$ cat src/rtl/vga_timing_gen.sv
// 640x480@60 VGA scan generator: pixel-strobe divider, h/v counters, and registered
// position, display-enable, sync and line/frame marker outputs.
module vga_timing_gen #(
  parameter int unsigned CLK_DIV   = 4,
  parameter int unsigned H_VISIBLE = 640,
  parameter int unsigned H_FP      = 16,
  parameter int unsigned H_SYNC    = 96,
  parameter int unsigned H_BP      = 48,
  parameter int unsigned V_VISIBLE = 480,
  parameter int unsigned V_FP      = 10,
  parameter int unsigned V_SYNC    = 2,
  parameter int unsigned V_BP      = 33,
  parameter bit          SYNC_POL  = 1'b0
) (
  input  logic       clk,
  input  logic       reset,
  output logic [9:0] x,
  output logic [9:0] y,
  output logic       de,
  output logic       h_sync,
  output logic       v_sync,
  output logic       pixel_stb,
  output logic       line_start,
  output logic       frame_start
);

  localparam int unsigned H_TOTAL = H_VISIBLE + H_FP + H_SYNC + H_BP;
  localparam int unsigned V_TOTAL = V_VISIBLE + V_FP + V_SYNC + V_BP;
  localparam int unsigned DIV_W   = (CLK_DIV > 1) ? $clog2(CLK_DIV) : 1;

  localparam logic [DIV_W-1:0] DIV_LAST = DIV_W'(CLK_DIV - 1);
  localparam logic [9:0] H_LAST  = 10'(H_TOTAL - 1);
  localparam logic [9:0] V_LAST  = 10'(V_TOTAL - 1);
  localparam logic [9:0] H_VIS   = 10'(H_VISIBLE);
  localparam logic [9:0] V_VIS   = 10'(V_VISIBLE);
  localparam logic [9:0] H_SS    = 10'(H_VISIBLE + H_FP);
  localparam logic [9:0] H_SE    = 10'(H_VISIBLE + H_FP + H_SYNC);
  localparam logic [9:0] V_SS    = 10'(V_VISIBLE + V_FP);
  localparam logic [9:0] V_SE    = 10'(V_VISIBLE + V_FP + V_SYNC);

  logic [DIV_W-1:0] div_cnt;
  logic [9:0]       h_cnt, v_cnt;
  logic [9:0]       h_next, v_next;
  logic             tick, h_wrap;
  logic             de_next, hs_next, vs_next;

  always_comb begin
    tick    = (div_cnt == DIV_LAST);
    h_wrap  = (h_cnt == H_LAST);
    h_next  = h_wrap ? 10'd0 : h_cnt + 10'd1;
    v_next  = v_cnt;
    if (h_wrap) begin
      v_next = (v_cnt == V_LAST) ? 10'd0 : v_cnt + 10'd1;
    end
    de_next = (h_next < H_VIS) && (v_next < V_VIS);
    hs_next = ((h_next >= H_SS) && (h_next < H_SE)) ? SYNC_POL : ~SYNC_POL;
    vs_next = ((v_next >= V_SS) && (v_next < V_SE)) ? SYNC_POL : ~SYNC_POL;
  end

  // Counters preload to the last position so the first tick presents pixel (0,0).
  always_ff @(posedge clk or posedge reset) begin
    if (reset) begin
      div_cnt     <= '0;
      h_cnt       <= H_LAST;
      v_cnt       <= V_LAST;
      x           <= 10'd0;
      y           <= 10'd0;
      de          <= 1'b0;
      h_sync      <= ~SYNC_POL;
      v_sync      <= ~SYNC_POL;
      pixel_stb   <= 1'b0;
      line_start  <= 1'b0;
      frame_start <= 1'b0;
    end else begin
      div_cnt     <= tick ? '0 : div_cnt + DIV_W'(1);
      pixel_stb   <= tick;
      line_start  <= tick && (h_next == 10'd0);
      frame_start <= tick && (h_next == 10'd0) && (v_next == 10'd0);
      if (tick) begin
        h_cnt  <= h_next;
        v_cnt  <= v_next;
        x      <= h_next;
        y      <= v_next;
        de     <= de_next;
        h_sync <= hs_next;
        v_sync <= vs_next;
      end
    end
  end

endmodule
$ cat config.mk
export PLATFORM = asap7
export DESIGN_NAME = vga_timing_gen
export DESIGN_NICKNAME = d
export VERILOG_FILES = /design/src/rtl/vga_timing_gen.sv
export SDC_FILE = /design/constraint.sdc
export NUM_CORES = 1
export LEC_CHECK = 0
export BUFFER_PORTS_ARGS = -buffer_cell BUFx2_ASAP7_75t_R
export CAP_MARGIN = 20
export CORE_MARGIN = 1.5
export CORE_UTILIZATION = 45
export CORNER = BC
export DETAILED_ROUTE_END_ITERATION = 6
export PLACE_DENSITY_LB_ADDON = 0.12
export SYNTH_ARGS = -nofsm -noshare
export SYNTH_HDL_FRONTEND = slang
export SYNTH_SLANG_ARGS = --single-unit
$ cat constraint.sdc
# times in ps, capacitances in fF
create_clock -name clk -period 375 [get_ports clk]
set_input_delay 75 -clock clk [delete_from_list [all_inputs] [get_ports clk]]
set_output_delay 75 -clock clk [all_outputs]
set_load 5 [all_outputs]
; After elaboration in Yosys (flattened, before gate mapping)
; Cells that the tools add are included.
[totals]
register_bits = 48
latchBits = 0
ramBits = 0
mem_bits_ro = 0
input_bits = 2
output_inout_bits = 26
word_cells = 36
n_memories = 0
[classes]
add_sub_neg = 3
multipliers = 0
div_mod_pow = 0
magnitude_cmp = 6
eq_ne = 3
shifts = 0
muxes = 6
bitwise = 0
n_reduce_logical = 7
[ops]
columns = op, count
row1 = $mux W10, 3
row2 = $add A10 B1 Y10 const B, 2
row3 = $eq A10 B10 Y1 const B, 2
row4 = $logic_not A10 Y1, 2
row5 = $lt A10 B10 Y1 const B, 2
row6 = $lt A10 B9 Y1 const B, 2
row7 = $ge A10 B10 Y1 const B, 1
row8 = $ge A10 B9 Y1 const B, 1
row9 = $logic_and A1 B1 Y1, 5
row10 = $add A2 B1 Y2 const B, 1
row11 = $eq A2 B2 Y1 const B, 1
row12 = $mux W1, 2
row13 = $mux W2, 1

; Longest topological paths before layout
; Gate-level depths: netlist of the first run.
[logic_depth]
word_depth = 6
depth_mapped = 8
depth_no_buf = 6

; Least setup slack after synthesis of the first run
; OpenSTA, ideal clock, no wires.
[synth_timing]
kind = flip-flop to flip-flop
start = reg h_cnt[4]
end = reg frame_start
setup_ps = 14.9
arrival_ps = 220.7
required_ps = 360.1
path_slack_ps = 139.4
stages_incl_launch_ff = 7
n_path_buf = 0
synth_period_minus_slack_ps = 235.6
cell_sequence = DFFASRHQNx1 OR5x2 OR3x2 OR4x1 NOR2x1 OA211x2 AND4x2
[synth_between]
elab_chain_len = 5
word_cells_on_any_way = 8
classes_between = 1 x add/sub / 1 x eq/ne / 2 x mux / 4 x reduce/logical
[synth_lines]
columns = item, line
row1 = start: declaration, 42  ; logic [9:0] h_cnt, v_cnt;
row2 = start signal: assignment, 80  ; h_cnt <= h_next;
row3 = $add A10 B1 Y10 or $eq A10 B10 Y1 (tied branches), "50, 49"
row4 = $mux W10, 50  ; h_next = h_wrap ? 10'd0 : h_cnt + 10'd1;
row5 = $logic_not A10 Y1, 78  ; frame_start <= tick && (h_next == 10'd0) && (v_next == 10'd0);
row6 = $logic_and A1 B1 Y1, 78
row7 = $logic_and A1 B1 Y1 *, 78
row8 = end signal: assignment, 78
row9 = end: declaration, 24  ; output logic frame_start
; Every way passes the cells marked *; elsewhere a longest branch is shown, timed or not.
; A chain may end at the register's enable or synchronous reset.

; Worst setup path after layout of the first run
[layout_timing]
start = reg h_cnt[0]
end = reg frame_start
; The elaborated chain is that of the path after synthesis.

==> reports/qor.yml, run 1 <==
status: "finished, final reports clean"
end_kind: "flip-flop"
setup-violations-final: 0
tritoncts: "done"
layout-drive-gt1-share_pct: 28.5
final_cells: 337
antenna_left: 0
vias_per_cell: 6.05
ys_warn_count: 1
fmax_mhz: 3620
clk_latency_ps: 41
grt_first_pass_wirelength_um: 905
p_comb_share_pct: 4.1
n_antenna_cell: 0
seqPwrFrac_pct: 51.7
start_util_pct: 46.9
synthArstFlopShare_pct: 100
swShare_pct: 34.8
post_drt_wl_per_cell_um: 1.59
yosysTopAreaCellShare_pct: 45.0
use_m4_pct: 2.21
maxCapViolations: 0
startpoint_type: "flip-flop"
dp_hpwl_um: 403
power.switching_mw: 0.0618
ys_types: 36
numPortBuffers: 27
vias: 2039
yosysMostFrequentCell: "DFFASRHQNx1"
grt_usage_pct: 5.14
regToRegStartpoint: "h_cnt[0]"
pin_count: 28
yosysSeqAreaShare_pct: 45.0
grt_max_degree: 25
m2_usage_pct: 11.8
root_buffer: "BUFx2"
final_net_count: 278
hold_viol: 0
post_cts_resized: 0
drt_iter0_markers: 40
cts.htree.levels: 2
worst_pin_slew_ps: 134
clock_sinks: 38
grt_pass1_vias: 1864
setup.worst_path.class: "flip-flop to flip-flop"
clkPwrFrac_pct: 44.1
die_w_um: 11.4
cellPowerDensity_mw_per_mm2: 4890
arrival_ps: 303
dieArea_um2: 131
clockBufferDepth: 2
slew-limit-headroom_pct: 58.1
use_m3_pct: 9.69
synth_top_cell_by_area: "DFFASRHQNx1"
synth_flop_cell: "DFFASRHQNx1"
place_inst: 329
fillers: 398
gp_congestion: 0.542
skew_ps: 4.58
drv_slew: 0
min_path_type: "flip-flop to flip-flop"
fin_tns_setup_ps: 0
postCtsSetupRepairBufs: 0
die_h_um: 11.4
yosys-top-cells-count: "DFFASRHQNx1, INVx1, BUFx2, AO21x1"
core_area_um2: 68.2
drt_wl_total_um: 535
drc: 0
cts_buffers: 5
grt_busiest_layer: "M2"
layout_worst_path_cycle_share_pct: 73.7
cts-hold-fix-buffers: 0
path_max_fanout: 13
rows: 30
internal-power_mw: 0.116
grt-ovfl-total: 0
critPathRequiredTime_ps: 402
drt-pass1-iter-count: 3
min_from: "x[4]"
ys_ff_latch: 38
p_leak_nw: 18.7
syn_area_per_cell_um2: 0.142
path_clk_slew_ps: 30
cp-startpoint: "h_cnt[0]"
syn-cell-area_um2: 32.0
min_period_ps: 276
ir_drop_uv: 1740
synthTopCellsByArea: "DFFASRHQNx1, INVx1, OAI21x1, BUFx2, XNOR2x2"
layout-area-overhead-vs-synth_pct: 13.4
rsz0062_at_grt: "false"
syn_inst: 226
==> path summary, 6_finish.rpt <==
check	endpoint	slack, ps	cells after the start
setup / recovery	frame_start	99	6
hold / removal	x[4]	38	1
setup reg to reg	frame_start	99	6
hold reg to reg	x[4]	38	1
max in group asynchronous	h_cnt[2]	244	3
min in group asynchronous	y[8]	59	2
==> through the flow <==
step / hold slack (ps) / power, mW / util [%] / cell area [um2] / setup WS (ps)
finish: 38.0 / 0.178 / 53.2 / 36.3 / 98.7
global route: 39.2 / 0.187 / 53.2 / 36.3 / 92.6
CTS: 38.2 / 0.181 / 53.2 / 36.3 / 102
detailed placement: 38.3 / 0.102 / 52.4 / 35.7 / 108
global placement: 38.1 / 0.102 / 52.4 / 35.7 / 112
floorplan: 36.5 / 0.101 / - / 33.7 / 139
==> flip-flops by register name, indices dropped and copies added, names as in the netlist <==
| signal | cells |
|---|---|
| y | 10 |
| div_cnt | 2 |
| h_sync | 1 |
| v_cnt | 3 |
| x | 10 |
| de | 1 |
| v_sync | 1 |
| frame_start | 1 |
| line_start | 1 |
| h_cnt | 7 |
| pixel_stb | 1 |
==> kinds of logic (layout without fill, tap and decap cells) <==
family | after synthesis | after routing | synth area share (%)
simple gates | 75 | 75 | 23.1
other cells | 1 | 38 | 0.137
buf+inv | 55 | 69 | 10.2
flops | 38 | 38 | 45.0
compound gates | 44 | 44 | 14.9
xor+xnor | 13 | 13 | 6.60
==> worst max-delay path, stage by stage, from the launching register on <==
cell and delay (ps):
DFFASRHQNx1 65, OR5x2 61, OR3x2 40, OR4x1 38, NOR2x1 10, OA211x2 19
AND4x2 25
==> cell type report <==
class | instances | area, um2 | area share [%]
tap | 60 | 1.75 | 4.82
timing repair buffer | 29 | 2.20 | 6.06
inverter | 32 | 1.40 | 3.85
clock inverter | 3 | 0.248 | 0.682
sequential | 38 | 14.4 | 39.6
clock buffer | 5 | 0.365 | 1.00
multi-input combinational | 132 | 14.3 | 39.4
tie | 38 | 1.66 | 4.57
==> power by group through the flow <==
stage | Clock, mW | Sequential (mW) | Combinational (mW)
floorplan | 0 | 0.0952 | 0.00596
global placement | 0 | 0.0951 | 0.00738
detailed placement | 0 | 0.0951 | 0.00738
CTS | 0.0820 | 0.0920 | 0.00738
global route | 0.0864 | 0.0920 | 0.00811
finish | 0.0784 | 0.0920 | 0.00737
==> layer usage <==
layer  vias to the layer above  wire length, um
M4                          20               41
M7                           -                0
M2                        1138              228
M1                         799                -
M5                           0               16
M6                           0                0
M3                          82              248
==> layout by cell type (no fill, tap or decap), types with 2 or more instances in the layout <==
cell type,Yosys,routed
NOR2x1,8,8
AND4x1,5,5
XOR2x2,3,3
XNOR2x1,2,2
AND5x1,2,2
OR3x1,12,12
NOR3x1,2,2
OA211x2,2,2
TIEHIx1,1,38
XNOR2x2,8,8
AO21x1,14,14
OR5x1,2,2
AND3x1,6,6
OR4x1,7,7
NAND2x1,9,9
BUFx2,19,32
DFFASRHQNx1,38,38
OA21x2,8,8
AND2x2,7,7
OAI21x1,12,12
AOI21x1,4,4
INVx1,32,32
OR3x2,2,2
INVx4,0,2
OR2x2,8,8
Note: power is estimated with default switching activity, not from simulation.
==> inputs of run 2 (changes only) <==
- clock period: 375 -> 240 ps (I/O delays scaled with it)
==> reports/qor.yml, run 2 (synthesis gave the netlist of run 1 again) <==
status: "finished, final reports clean"
path_max_fanout: 5  # -8
drt_iter0_markers: 26  # -35%
critPathRequiredTime_ps: 266  # -135 ps
grt_max_degree: 39  # +56%
rsz0062_at_grt: "false"
reg.largest.list: "x (10), y (10), h_cnt (7)"
tritoncts: "done"
arrival_ps: 249  # -54 ps
clock_sinks: 38  # unchanged
critical_path.most_common_cell: "OR3x2"
cts-hold-fix-buffers: 0  # unchanged
path_clk_slew_ps: 27  # -3 ps
cellPowerDensity_mw_per_mm2: 7210  # +47%
start_util_pct: 46.9  # unchanged
layout-drive-gt1-share_pct: 34.2  # +5.7 points
numPortBuffers: 27  # unchanged
post_cts_resized: 0  # unchanged
core_area_um2: 68.2  # unchanged
vias_per_cell: 5.92  # -2.2%
grt_usage_pct: 5.45  # +0.31 points
startpoint_type: "flip-flop"
grt-ovfl-total: 0  # unchanged
pin_count: 28  # unchanged
slowest_delay_ps: 48  # -17 ps
n_antenna_cell: 0  # unchanged
root_buffer: "BUFx2"
min_period_ps: 223  # -53.2 ps
route.layer.m2.wl_um: 232  # +1.8%
cts.htree.levels: 2  # unchanged
min_path_type: "input port to async pin"
most-common-layout-cells: "DFFASRHQNx1, TIEHIx1, BUFx2, INVx1, BUFx3"
postCtsSetupRepairBufs: 0  # unchanged
drt_wl_total_um: 563  # +5.2%
worst_pin_slew_ps: 97.1  # -37.0 ps
clockBufferDepth: 2  # unchanged
slew-limit-headroom_pct: 69.7  # +12 points
path_cells: "OR5x2 -> OR3x2 -> OR4x1 -> BUFx3 -> OR3x2 -> XNOR2x1"
seq_area_um2: 14.4  # unchanged
grt_pass1_vias: 2016  # +8.2%
cp_slowest_cell: "OR5x2"
maxCapViolations: 0  # unchanged
fin_tns_setup_ps: 0  # unchanged
die_h_um: 11.4  # unchanged
skew_ps: 3.69  # -0.888 ps
wl_m3_um: 275  # +11%
vias: 2136  # +4.8%
drv_slew: 0  # unchanged
antenna_left: 0  # unchanged
cts_buffers: 5  # unchanged
rows: 30  # unchanged
whs_ps: 32.7  # -5.30 ps
dp_hpwl_um: 433  # +7.3%
fin_util_pct: 56.2  # +3.0 points
layout_worst_path_cycle_share_pct: 93.0  # +19 points
ir_drop_uv: 1900  # +9.2%
final_net_count: 302  # +8.6%
drc: 0  # unchanged
hold_viol: 0  # unchanged
p_leak_nw: 22.1  # +19%
layout-area-overhead-vs-synth_pct: 19.8
clk_latency_ps: 40  # about the same
fmax_mhz: 4480  # +24%
fillers: 411  # +3.3%
post_drt_wl_per_cell_um: 1.56  # -1.8%
setup-violations-final: 0  # unchanged
multi_input_area_um2: 14.3  # unchanged
dieArea_um2: 131  # unchanged
drt-pass1-iter-count: 4  # +1
power_mw: 0.276  # +56%
gp_congestion: 0.540  # -0.28%
end_kind: "flip-flop"
grt_first_pass_wirelength_um: 952  # +5.2%
wl_m4_um: 36  # -12%
die_w_um: 11.4  # unchanged
setup.worst_path.class: "flip-flop to flip-flop"
route.top_layer_used: "M5"
==> run 2: cell types whose count changed in the layout (fill, tap and decap cells not counted) <==
cell,delta
BUFx6f,-1
INVx4,-1
BUFx3,+25
BUFx2,+1
==> run 2: path summary, 6_finish.rpt <==
path,startpoint,depth (start not counted),to,slack [ps]
setup / recovery,h_cnt[3],6,y[7],17
hold / removal,reset,3,y[6],33
setup reg to reg,h_cnt[3],6,y[7],17
hold reg to reg,div_cnt[0],0,div_cnt[0],38
max in group asynchronous,reset,3,h_sync,156
min in group clk,div_cnt[0],0,div_cnt[0],38
==> run 2: metal layers <==
| layer | GRT usage [%] | vias up |
|---|---|---|
| M7 | 0 | - |
| M6 | 0 | 0 |
| M5 | 2.00 | 0 |
| M4 | 1.76 | 21 |
| M3 | 10.7 | 68 |
| M2 | 12.2 | 1202 |
| M1 | - | 845 |
==> run 2: final cells by class <==
cell class	count	area share (%)
Clock buffer	6	1.14
Inverter	32	3.65
Multi-Input combinational cell	132	37.3
Tap cell	60	4.56
Sequential cell	38	37.6
Tie cell	38	4.33
Clock inverter	2	0.418
Timing Repair Buffer	53	11.1
==> run 2: worst max-delay path, delay by kind of cell (launching register included) <==
| kind | cells | cell delay, ps |
|---|---|---|
| buf+inv | 1 | 18 |
| xor+xnor | 1 | 9 |
| flops | 1 | 46 |
| simple gates | 4 | 136 |
==> run 2: through the flow <==
step	cell area [um2]	std cells	setup slack [ps]
detailed placement	37.8	353	21.9
floorplan	33.7	263	4.36
global placement	37.8	353	24.3
finish	38.4	361	16.9
global route	38.4	361	10.7
CTS	38.4	361	16.8
==> run 2: where the power goes <==
part	total (mW)	switching, mW	internal, mW	leakage [nW]
Combinational	0.0111	0.0103	0.000768	17.7
Sequential	0.144	0	0.144	4.04
Clock	0.122	0.0830	0.0386	0.375
